`src/rtl/sap_pkg.sv`:
```
// Shared constants for the SAP controller: opcodes, ALU function codes,
// one-hot T-states and control-word bit positions.
package sap_pkg;

   localparam logic [3:0] OP_LDA = 4'h0;
   localparam logic [3:0] OP_ADD = 4'h1;
   localparam logic [3:0] OP_SUB = 4'h2;
   localparam logic [3:0] OP_AND = 4'h3;
   localparam logic [3:0] OP_OR  = 4'h4;
   localparam logic [3:0] OP_OUT = 4'hE;
   localparam logic [3:0] OP_HLT = 4'hF;

   // ALU function select, also decoded by the ALU stage.
   typedef enum logic [1:0] {
      SU_ADD = 2'b00,
      SU_SUB = 2'b01,
      SU_AND = 2'b10,
      SU_OR  = 2'b11
   } su_t;

   localparam logic [5:0] T1 = 6'b000001;
   localparam logic [5:0] T2 = 6'b000010;
   localparam logic [5:0] T3 = 6'b000100;
   localparam logic [5:0] T4 = 6'b001000;
   localparam logic [5:0] T5 = 6'b010000;
   localparam logic [5:0] T6 = 6'b100000;

   localparam int CW_W  = 12;
   localparam int CW_CP = 0;
   localparam int CW_EP = 1;
   localparam int CW_LM = 2;
   localparam int CW_CE = 3;
   localparam int CW_LI = 4;
   localparam int CW_EI = 5;
   localparam int CW_LA = 6;
   localparam int CW_EA = 7;
   localparam int CW_EU = 8;
   localparam int CW_LB = 9;
   localparam int CW_LO = 10;
   localparam int CW_HL = 11;

   function automatic logic is_alu_op(input logic [3:0] opc);
      return (opc == OP_ADD) || (opc == OP_SUB) || (opc == OP_AND) || (opc == OP_OR);
   endfunction

   function automatic su_t alu_code(input logic [3:0] opc);
      case (opc)
         OP_SUB:  return SU_SUB;
         OP_AND:  return SU_AND;
         OP_OR:   return SU_OR;
         default: return SU_ADD;
      endcase
   endfunction

endpackage

```
`src/rtl/sap_ring_counter.sv`:
```
// Six-state one-hot ring counter sequencing T1..T6; freezes while hold is high.
module sap_ring_counter
   import sap_pkg::*;
(
   input  logic       clk,
   input  logic       clr,
   input  logic       hold,
   output logic [5:0] ring
);

   always_ff @(posedge clk or posedge clr) begin
      if (clr) begin
         ring <= T1;
      end else if (!hold) begin
         ring <= {ring[4:0], ring[5]};
      end
   end

endmodule

```
`src/rtl/sap_controller.sv`:
```
// SAP controller-sequencer: ring counter plus opcode/T-state decode into the
// bus control word, with a sticky halt flag cleared only by clr.
module sap_controller
   import sap_pkg::*;
#(
   parameter int OPW = 4
) (
   input  logic           clk,
   input  logic           clr,
   input  logic [OPW-1:0] op,
   output logic           cp,
   output logic           ep,
   output logic           lm,
   output logic           ce,
   output logic           li,
   output logic           ei,
   output logic           la,
   output logic           ea,
   output logic [1:0]     su,
   output logic           eu,
   output logic           lb,
   output logic           lo,
   output logic           hlt,
   output logic [2:0]     tstate
);

   logic [5:0]      ring;
   logic            halted;
   logic            halt_now;
   logic [3:0]      opc;
   logic [CW_W-1:0] cw;
   su_t             su_sel;

   assign opc      = 4'(op);
   assign halt_now = (ring == T4) && (opc == OP_HLT);

   // The ring must not leave T4 on the same edge that sets the halt flag.
   sap_ring_counter u_ring (
      .clk  (clk),
      .clr  (clr),
      .hold (halted | halt_now),
      .ring (ring)
   );

   always_ff @(posedge clk or posedge clr) begin
      if (clr) begin
         halted <= 1'b0;
      end else if (halt_now) begin
         halted <= 1'b1;
      end
   end

   always_comb begin
      cw     = '0;
      su_sel = SU_ADD;
      if (halted) begin
         cw[CW_HL] = 1'b1;
      end else begin
         unique case (ring)
            T1: begin
               cw[CW_EP] = 1'b1;
               cw[CW_LM] = 1'b1;
            end
            T2: cw[CW_CP] = 1'b1;
            T3: begin
               cw[CW_CE] = 1'b1;
               cw[CW_LI] = 1'b1;
            end
            T4: begin
               if (opc == OP_LDA || is_alu_op(opc)) begin
                  cw[CW_EI] = 1'b1;
                  cw[CW_LM] = 1'b1;
               end else if (opc == OP_OUT) begin
                  cw[CW_EA] = 1'b1;
                  cw[CW_LO] = 1'b1;
               end
            end
            T5: begin
               if (opc == OP_LDA) begin
                  cw[CW_CE] = 1'b1;
                  cw[CW_LA] = 1'b1;
               end else if (is_alu_op(opc)) begin
                  cw[CW_CE] = 1'b1;
                  cw[CW_LB] = 1'b1;
               end
            end
            T6: begin
               if (is_alu_op(opc)) begin
                  cw[CW_EU] = 1'b1;
                  cw[CW_LA] = 1'b1;
               end
            end
            default: cw = '0;
         endcase
         // su stays fixed across T4-T6 so the ALU has settled before eu.
         if (is_alu_op(opc) && (ring == T4 || ring == T5 || ring == T6)) begin
            su_sel = alu_code(opc);
         end
      end
   end

   always_comb begin
      tstate = 3'd1;
      unique case (ring)
         T1:      tstate = 3'd1;
         T2:      tstate = 3'd2;
         T3:      tstate = 3'd3;
         T4:      tstate = 3'd4;
         T5:      tstate = 3'd5;
         T6:      tstate = 3'd6;
         default: tstate = 3'd1;
      endcase
   end

   assign cp  = cw[CW_CP];
   assign ep  = cw[CW_EP];
   assign lm  = cw[CW_LM];
   assign ce  = cw[CW_CE];
   assign li  = cw[CW_LI];
   assign ei  = cw[CW_EI];
   assign la  = cw[CW_LA];
   assign ea  = cw[CW_EA];
   assign eu  = cw[CW_EU];
   assign lb  = cw[CW_LB];
   assign lo  = cw[CW_LO];
   assign hlt = cw[CW_HL];
   assign su  = su_sel;

endmodule
```
`config.mk`:
```
export PLATFORM = ihp-sg13g2
export DESIGN_NAME = sap_controller
export DESIGN_NICKNAME = d
export VERILOG_FILES = /design/src/rtl/sap_pkg.sv /design/src/rtl/sap_ring_counter.sv /design/src/rtl/sap_controller.sv
export SDC_FILE = /design/constraint.sdc
export NUM_CORES = 1
export LEC_CHECK = 0
export BUFFER_PORTS_ARGS = -buffer_cell sg13g2_buf_2
export CORE_AREA = 22 22 85 88
export CTS_BUF_LIST = sg13g2_buf_4 sg13g2_buf_8 sg13g2_buf_16
export CTS_CLUSTER_SIZE = 7
export DETAILED_ROUTE_END_ITERATION = 12
export DIE_AREA = 0 0 107 110
export MAX_ROUTING_LAYER = Metal4
export PLACE_DENSITY = 0.5
export SYNTH_ARGS = -nofsm -noshare
export SYNTH_HDL_FRONTEND = slang
export SYNTH_SLANG_ARGS = --single-unit
export TNS_END_PERCENT = 20
```
`constraint.sdc`:
```
create_clock -name clk -period 1.8 [get_ports clk]
set_clock_uncertainty 0.2 [all_clocks]
set_input_delay 0.27 -clock clk [delete_from_list [all_inputs] [get_ports clk]]
set_output_delay 0.27 -clock clk [all_outputs]
set_load 0.005 [all_outputs]
```
Word level (Yosys, flattened, before mapping)
Cells that the tools add are included.
{"block": "totals", "regBits": 7, "wordCells": 47, "in_bits": 6, "output_inout_bits": 17}
{"block": "op_classes", "bitwise": 1, "n_mux": 23, "reduce_logical": 9, "n_eq_ne": 12}
{"cell": "1-bit two-way mux", "count": 15}
{"cell": "3-bit case mux with 5 select lines", "count": 1}
{"cell": "11-bit two-way mux", "count": 1}
{"cell": "4-bit by 2-bit == test with 1-bit output, second input constant", "count": 2}
{"cell": "4-bit == test, second input constant", "count": 2}
{"cell": "6-bit by 1-bit == test with 1-bit output, second input constant", "count": 1}
{"cell": "6-bit by 2-bit == test with 1-bit output, second input constant", "count": 1}
{"cell": "6-bit by 3-bit == test with 1-bit output, second input constant", "count": 1}
{"cell": "6-bit by 4-bit == test with 1-bit output, second input constant", "count": 1}
{"cell": "6-bit by 5-bit == test with 1-bit output, second input constant", "count": 1}
{"cell": "6-bit == test, second input constant", "count": 1}
{"cell": "1-bit logical OR", "count": 6}
{"cell": "1-bit case mux with 2 select lines", "count": 3}
{"cell": "2-bit case mux with 3 select lines", "count": 1}
{"cell": "4-bit by 1-bit == test with 1-bit output, second input constant", "count": 1}
{"cell": "4-bit by 3-bit == test with 1-bit output, second input constant", "count": 1}
{"cell": "4-bit zero test", "count": 1}
{"cell": "2-bit two-way mux", "count": 2}
{"cell": "1-bit logical AND", "count": 2}
{"cell": "1-bit OR", "count": 1}

Longest topological paths before layout
Gate-level depths: netlist (run 1).
{"block": "depth", "ltp_word": 8, "ltp_mapped": 5, "ltp_nobuf": 4}

Hierarchy
Synthesis (run 1) repeated with hierarchy kept, for this count alone.
{"block": "unflattened", "cells_unflattened": 81, "hier_area_um2": 1124.9}
{"mod": "sap_controller", "seq_area_each_um2": 49.0, "cells_per_inst": 64, "instances": 1, "area_per_inst_um2": 667.7}
{"mod": "sap_ring_counter", "seq_area_each_um2": 293.9, "cells_per_inst": 17, "instances": 1, "area_per_inst_um2": 457.2}

Least setup slack after synthesis (run 1)
Ideal clock, no wire load.
{"block": "synth_path", "kind": "register -> output", "from": "register u_ring.ring[2]", "to": "output port ce", "n_path_buf": 1, "t_arrival_ps": 798, "required_ps": 1330, "stages_incl_launch_ff": 6, "path_slack_ps": 532, "path_cell_list": "dfrbpq_1 > buf_8 > or2_2 > or4_1 > or3_1 > a21oi_1"}
{"block": "synth_via", "elab_chain_len": 3, "elab_cells_between_ends": 4, "classes_between": "2 x eq/ne; 2 x mux"}
{"element": "from (decl)", "line": "sap_ring_counter.sv:8", "source": "output logic [5:0] ring"}
{"element": "from (signal assigned)", "line": "sap_ring_counter.sv:15", "source": "ring <= {ring[4:0], ring[5]};"}
{"element": "6-bit by 5-bit == test with 1-bit output or 6-bit by 3-bit == test with 1-bit output (tied branches)", "line": "sap_controller.sv:59", "source": "unique case (ring)"}
{"element": "1-bit case mux with 2 select lines (*)", "line": "sap_controller.sv:59"}
{"element": "11-bit two-way mux (*)", "line": "sap_controller.sv:56", "source": "if (halted) begin"}
{"element": "to (decl)", "line": "sap_controller.sv:14", "source": "output logic ce,"}
Every way passes the cells marked *; elsewhere a longest branch is shown, timed or not.

Final worst setup path (run 1)
{"block": "layout_path", "from": "register u_ring.ring[5]", "to": "output port su[0]"}
{"block": "layout_via", "elab_chain_len": 6, "elab_cells_between_ends": 8, "classes_between": "3 x eq/ne; 2 x mux; 3 x reduce/logical"}
{"element": "6-bit by 4-bit == test with 1-bit output or 6-bit by 5-bit == test with 1-bit output (tied branches)", "line": "sap_controller.sv:96", "source": "if (is_alu_op(opc) && (ring == T4 || ring == T5 || ring == T6)) begin"}
{"element": "1-bit logical OR", "line": "sap_controller.sv:96"}
{"element": "1-bit logical OR (*)", "line": "sap_controller.sv:96"}
{"element": "1-bit logical AND (*)", "line": "sap_controller.sv:96"}
{"element": "2-bit two-way mux (*)", "line": "sap_controller.sv:96"}
{"element": "2-bit two-way mux (*)", "line": "sap_controller.sv:56"}
{"element": "to (decl)", "line": "sap_controller.sv:19", "source": "output logic [1:0] su,"}
Marks and branches as above.

==> metrics, run 1 <==
ant diodes 0; Max stage delay on crit path between 0.2 and 0.25 ns; post-CTS setup repair buffer count 0; Post-Syn Area about 1200 µm²; Net Count, Synth 95; clock sink count 7; Critical-path top delay cell dfrbpq_1; GR Util All Layers 4.45%; Hold Path Depth 2; root buf cell buf_4; Bufs and invs on worst path 2; Routed wire per std cell between 20 and 25 µm; Worst-path clk slew 0.03 ns; mux cell area share after synthesis ~3.1%; Max Slew Vio Count 0; NumNets Final 122; Req. time, crit path about 1.3 ns; vias per inst 5.70; worst r2r src u_ring.ring[3]$_DFFE_PP0N_; fmax between 0.6 and 0.7 GHz; top-count cell post-synth o21ai_1; CTS tree built; Ports 23; XOR/XNOR share of the synthesized area 4.90%; Synth area leader dfrbpq_1; crit end category output port; WP data arrival ~1.1 ns; post-synth cell types 28; post-synthesis compound-gate area fraction 11.0%; RSZ-0062 raised after global routing false; Die X around 110 µm; hold_ws between 0.1 and 0.15 ns; Synth Warn # 1; n_taps 0; initial core utilization between 20% and 30%; Max FO, Critical Path 5; H-tree depth 1; r2r setup slk slightly below 0.6 ns; Row Count 17; Mapped Cells 89; port bufs 22; routed via count 656; Tmin final between 1.5 and 2 ns; vias in the first global route between 700 and 800; status finished clean; Power Density 542 nW/µm²; Seq/Total Area, Yosys around 29%; Clock Path Buffers 2; Syn Area/Cell around 13 µm²; flops & latches, synth 7; initial detailed-routing violation count 47; top cell type's share of synthesized area slightly below 30%; Detailed Place HPWL ~2200 µm; CP Class flop to output port; final setup fails 0; dominant synthesized flop cell dfrbpq_1; share of cells above drive strength 1 between 20% and 30%; final hold vios 0; synth top area cells dfrbpq_1, o21ai_1, nor4_1, nor2_1, buf_8; largest net degree at the start of global routing 9; Cell Area, Placed 1340 µm²; hold worst-path end u_ring.ring[4]$_DFFE_PP0N_; RD Place Congestion approximately 0.66; antenna violations before repair 0; first-pass GRT wire length roughly 4200 µm; FF-to-FF End u_ring.ring[3]$_DFFE_PP0N_; remaining antenna violation count after routing 0; Min-Delay Startpoint u_ring.ring[4]$_DFFE_PP0N_; number of CTS-inserted buffers 3; cts repair resizes 0; total grt overflow 0; R2R cell count 5; DRT Pass-1 Iters 2; Setup Total Neg Slack 0 ns; crit path launch type flop; WL final approximately 2600 µm; layout filler cell count 282; worst vdd ir 0.00119 V; crit-path leading delay family simple AND/OR/NAND/NOR gates; Worst Max-Slew Pin Slew 0.189 ns; crit-path cells buf_1 > xor2_1 > o21ai_1 > or2_1 > nor4_1 > buf_2; Max-cap violations 0; Vert. Die Dim 110 µm; hold_buf cts 0; worst skew pair latency between 0.15 and 0.2 ns; area growth from synthesis to layout 16.8%; DRC 0; post-synthesis simple-gate area fraction 39.8%; largest family of logic cells by synthesized area simple AND/OR/NAND/NOR gates; max-fanout violation count 0; HP Class flop to flop; Synth top cells by count o21ai_1, dfrbpq_1, inv_1, nor2_1; final instance area 1380 µm²; Lkg Pwr around 170 nW; core box area ~4000 µm²; Max-slew headroom about 92%; die area 11800 µm²; fin crit share 89.6%
[sequential cells by signal (all words and copies together) (netlist names)]
name         flops
u_ring.ring      6
halted           1
[power breakdown]
group          switching, mW  internal [mW]  total, mW
Clock                 0.0355         0.0624     0.0981
Sequential            0.0423          0.272      0.314
Combinational          0.176          0.162      0.339
[cells by family after synthesis]
kind of cell,after synthesis
XOR/XNOR,4
flip-flops,7
multiplexers,2
AND/OR/NAND/NOR,47
buffers and inverters,15
AO/OA/AOI/OAI,14
[per-stage QoR]
stage | cells | utilization (%) | total power [mW] | worst slack [ns]
after CTS | 115 | 34.3 | 0.760 | 0.157
after global routing | 115 | 34.3 | 0.816 | 0.0544
final | 115 | 34.3 | 0.750 | 0.187
after detailed placement | 111 | 33.0 | 0.659 | 0.334
after global placement | 111 | 33.0 | 0.663 | 0.356
after floorplan | 89 | - | 0.562 | 0.532
[routing by layer]
metal	track usage (%)	wire (µm)	vias up
Metal1	-	-	364
Metal2	7.23	1300	290
Metal3	5.76	1330	2
Metal4	0	2	0
Metal5	-	0	-
[cell usage in the layout, fill, tap and decap left out]
cell      instances
nor2b_1           3
mux2_1            2
buf_1             8
a21oi_1           1
nor4_2            2
o21ai_1          11
nand4_1           3
buf_4             3
nand3_1           1
inv_1             8
buf_2            22
nor2_1            7
nand2b_1          5
or4_1             3
nor4_1            6
or3_1             1
and2_1            1
xnor2_1           1
or2_2             1
xor2_1            3
a22oi_1           2
or2_1             3
dfrbpq_1          7
nor3_1            3
nand2_1           6
nor2_2            1
nand3b_1          1
[how the worst max path moves through the flow]
stage                 end                       start  cells past startpoint  slack (ns)
finish              su[0]  u_ring.ring[5]$_DFFE_PP0N_                      6        0.19
global route        su[0]  u_ring.ring[5]$_DFFE_PP0N_                      6        0.05
CTS                 su[0]  u_ring.ring[5]$_DFFE_PP0N_                      6        0.16
detailed placement     eu                       op[1]                      6        0.33
global placement       lm  u_ring.ring[0]$_DFFE_PP1N_                      5        0.36
floorplan              ce  u_ring.ring[2]$_DFFE_PP0N_                      5        0.53
[area by class of cell]
| class | instances | area [µm²] | area share [%] |
|---|---|---|---|
| clock inverter | 1 | 5.44 | 0.393 |
| inverter | 7 | 38.1 | 2.75 |
| clock buffer | 3 | 43.5 | 3.15 |
| sequential | 7 | 343 | 24.8 |
| timing repair buffer | 30 | 258 | 18.6 |
| multi-input combinational | 67 | 697 | 50.3 |
[worst register-to-register path: cells and delay by family, from the launching register on]
| kind | cells | stage delay (ns) |
|---|---|---|
| buf+inv | 1 | 0.15 |
| mux | 1 | 0.14 |
| flops | 1 | 0.24 |
| simple gates | 3 | 0.36 |
No activity file was read; power rests on OpenSTA's default activity.
==> run 2: changes to the inputs <==
--- a/config.mk
+++ b/config.mk
@@ -5,14 +5,14 @@
 export SDC_FILE = /design/constraint.sdc
 export NUM_CORES = 1
 export LEC_CHECK = 0
-export BUFFER_PORTS_ARGS = -buffer_cell sg13g2_buf_2
 export CORE_AREA = 22 22 85 88
 export CTS_BUF_LIST = sg13g2_buf_4 sg13g2_buf_8 sg13g2_buf_16
 export CTS_CLUSTER_SIZE = 7
 export DETAILED_ROUTE_END_ITERATION = 12
 export DIE_AREA = 0 0 107 110
+export DONT_BUFFER_PORTS = 1
 export MAX_ROUTING_LAYER = Metal4
-export PLACE_DENSITY = 0.5
+export PLACE_DENSITY = 0.43
 export SYNTH_ARGS = -nofsm -noshare
 export SYNTH_HDL_FRONTEND = slang
 export SYNTH_SLANG_ARGS = --single-unit
==> run 2 against run 1 <==
Global-route usage is 0.19 points higher. Combinational power is 15% lower. Utilization down 4.8 points. Total power shrank 6.1%. Routed wire length rose by 1.1%. Register-to-register slack got worse by 0.09 ns. Clock power about the same.
==> metrics, run 2 (synthesized netlist as in run 1, its figures left out) <==
Metal2 WL 1310 µm (was 1300 µm); Metal3 routed WL 1300 µm (was 1330 µm); hold_ws 0.147 ns (was 0.135 ns); Power Density 593 nW/µm² (was 542 nW/µm²); worst skew pair latency 0.16 ns (about the same); status finished clean (unchanged); antenna violations before repair 0 (unchanged); final hold vios 0 (unchanged); final setup fails 0 (unchanged); root buf cell buf_4 (unchanged); crit path launch type flop (unchanged); routed via count 603 (was 656); NumNets Final 99 (was 122); CTS tree built (unchanged); number of CTS-inserted buffers 3 (unchanged); clock sink count 7 (unchanged); Max-cap violations 0 (unchanged); DRC 0 (unchanged); CP Class flop to output port (unchanged); area growth from synthesis to layout 0.306% (was 16.8%); Max Slew Vio Count 0 (unchanged); GR Util All Layers 4.64% (was 4.45%); initial core utilization 29.3% (unchanged); Reg with most FFs u_ring.ring (unchanged); initial detailed-routing violation count 41 (was 47); ant diodes 0 (unchanged); Detailed Place HPWL 2190 µm (was 2160 µm); Max-slew headroom 90.1% (was 92.4%); port bufs 0 (was 22); biggest regs u_ring.ring x6, halted x1 (unchanged); Worst Max-Slew Pin Slew 0.248 ns (was 0.189 ns); final core utilization 29.4% (was 34.3%); PnR worst setup slack 0.154 ns (was 0.187 ns); Worst-path clk slew 0.04 ns (was 0.03 ns); Max stage delay on crit path 0.26 ns (was 0.22 ns); first-pass GRT wire length 4180 µm (was 4220 µm); largest net degree at the start of global routing 11 (was 9); Critical-path top delay cell dfrbpq_1 (unchanged); Req. time, crit path 1.33 ns (about the same); Final Instance Count excl. Fillers 92 (was 115); max-fanout violation count 0 (unchanged); most frequent cells in the layout o21ai_1, inv_1, nor2_1, dfrbpq_1, buf_1 (was buf_2, o21ai_1, inv_1, buf_1); Die X 107 µm (unchanged); Placed Instances 88 (was 111); Clock Path Buffers 2 (unchanged); wire length on Metal4 50 µm (was 2 µm); layout filler cell count 291 (was 282); RSZ-0062 raised after global routing false (unchanged); Routed wire per std cell 28.9 µm (was 22.8 µm); share of cells above drive strength 1 8.70% (was 25.2%); total grt overflow 0 (unchanged); fin crit share 91.4% (was 89.6%); vias per inst 6.55 (was 5.70); Tmin final 1.65 ns (was 1.61 ns); vias in the first global route 623 (was 720); max FFs per register 6 (unchanged); Lkg Pwr 179 nW (was 170 nW); RD Place Congestion 0.625 (was 0.660); WL final 2660 µm (was 2630 µm); n_taps 0 (unchanged); remaining antenna violation count after routing 0 (unchanged); die area 11800 µm² (unchanged); fmax 0.608 GHz (was 0.620 GHz); dpl ws 0.289 ns (was 0.334 ns); WP data arrival 1.18 ns (was 1.14 ns); Max FO, Critical Path 8 (was 5); Row Count 17 (unchanged); most common cell after layout, fill and taps aside o21ai_1 (was buf_2); post-CTS setup repair buffer count 0 (unchanged); HP Class primary input to flop (was flop to flop); crit end category output port (unchanged); H-tree depth 1 (unchanged); DRT Pass-1 Iters 4 (was 2); worst vdd ir 0.00317 V (was 0.00119 V); crit-path cells buf_1 > xor2_1 > o21ai_1 > or2_1 > nor4_1 (was buf_1 > xor2_1 > o21ai_1 > or2_1 > nor4_1 > buf_2); Vert. Die Dim 110 µm (unchanged); core box area 4040 µm² (unchanged); Setup Total Neg Slack 0 ns (unchanged); Ports 23 (unchanged)
run 2: changes by cell type in the layout (fill, tap and decap cells not counted), sizes merged:
cell  previous run  this run
buf             33        10
run 2: power by group:
part / internal [mW] / total, mW / switching, mW
clock network: 0.0625 / 0.101 / 0.0387
registers: 0.271 / 0.314 / 0.0429
logic: 0.121 / 0.289 / 0.168
total: 0.455 / 0.705 / 0.250
run 2: metrics by stage:
stage,power (mW),instance area [µm²]
floorplan,0.562,1180
global placement,0.615,1130
detailed placement,0.611,1130
CTS,0.713,1180
global route,0.766,1190
finish,0.705,1190
run 2: cell type report:
type	instances	area, µm²	share of cell area (%)
clock buffers	3	43.5	3.66
clock inverters	1	5.44	0.458
inverters	7	38.1	3.21
multi-input cells	67	708	59.5
flip-flops and latches	7	343	28.9
repair buffers	7	50.8	4.27
run 2: what timing repair did:
item	in CTS	in global routing
endpoints found under the setup margin	0	1
gates resized for setup	0	1
hold buffers	0	0
run 2: final timing paths:
path,start,to,slack (ns),cells after the start
max in group asynchronous,clr,u_ring.ring[4]$_DFFE_PP0N_,1.19,1
min reg2reg,u_ring.ring[4]$_DFFE_PP0N_,u_ring.ring[4]$_DFFE_PP0N_,0.17,2
max reg2reg,u_ring.ring[5]$_DFFE_PP0N_,u_ring.ring[0]$_DFFE_PP1N_,0.50,5
min,op[0],u_ring.ring[4]$_DFFE_PP0N_,0.15,3
min in group asynchronous,clr,u_ring.ring[0]$_DFFE_PP1N_,0.18,1
max,u_ring.ring[5]$_DFFE_PP0N_,su[1],0.15,5
run 2: layer usage:
| layer | share of wire [%] | track usage (%) | up-vias |
|---|---|---|---|
| Metal2 | 49 | 7.88 | 275 |
| Metal3 | 49 | 5.73 | 11 |
| Metal4 | 1.9 | 0 | 0 |
| Metal5 | 0 | - | - |
| Metal1 | - | - | 317 |
run 2: critical path, delay by kind of cell (launching register included):
kind | cells | cell delay, ns
and+or+nand+nor | 2 | 0.35
DFF | 1 | 0.26
buffers and inverters | 1 | 0.19
xor gates and xnor gates | 1 | 0.14
AOI/OAI and AO/OA | 1 | 0.07
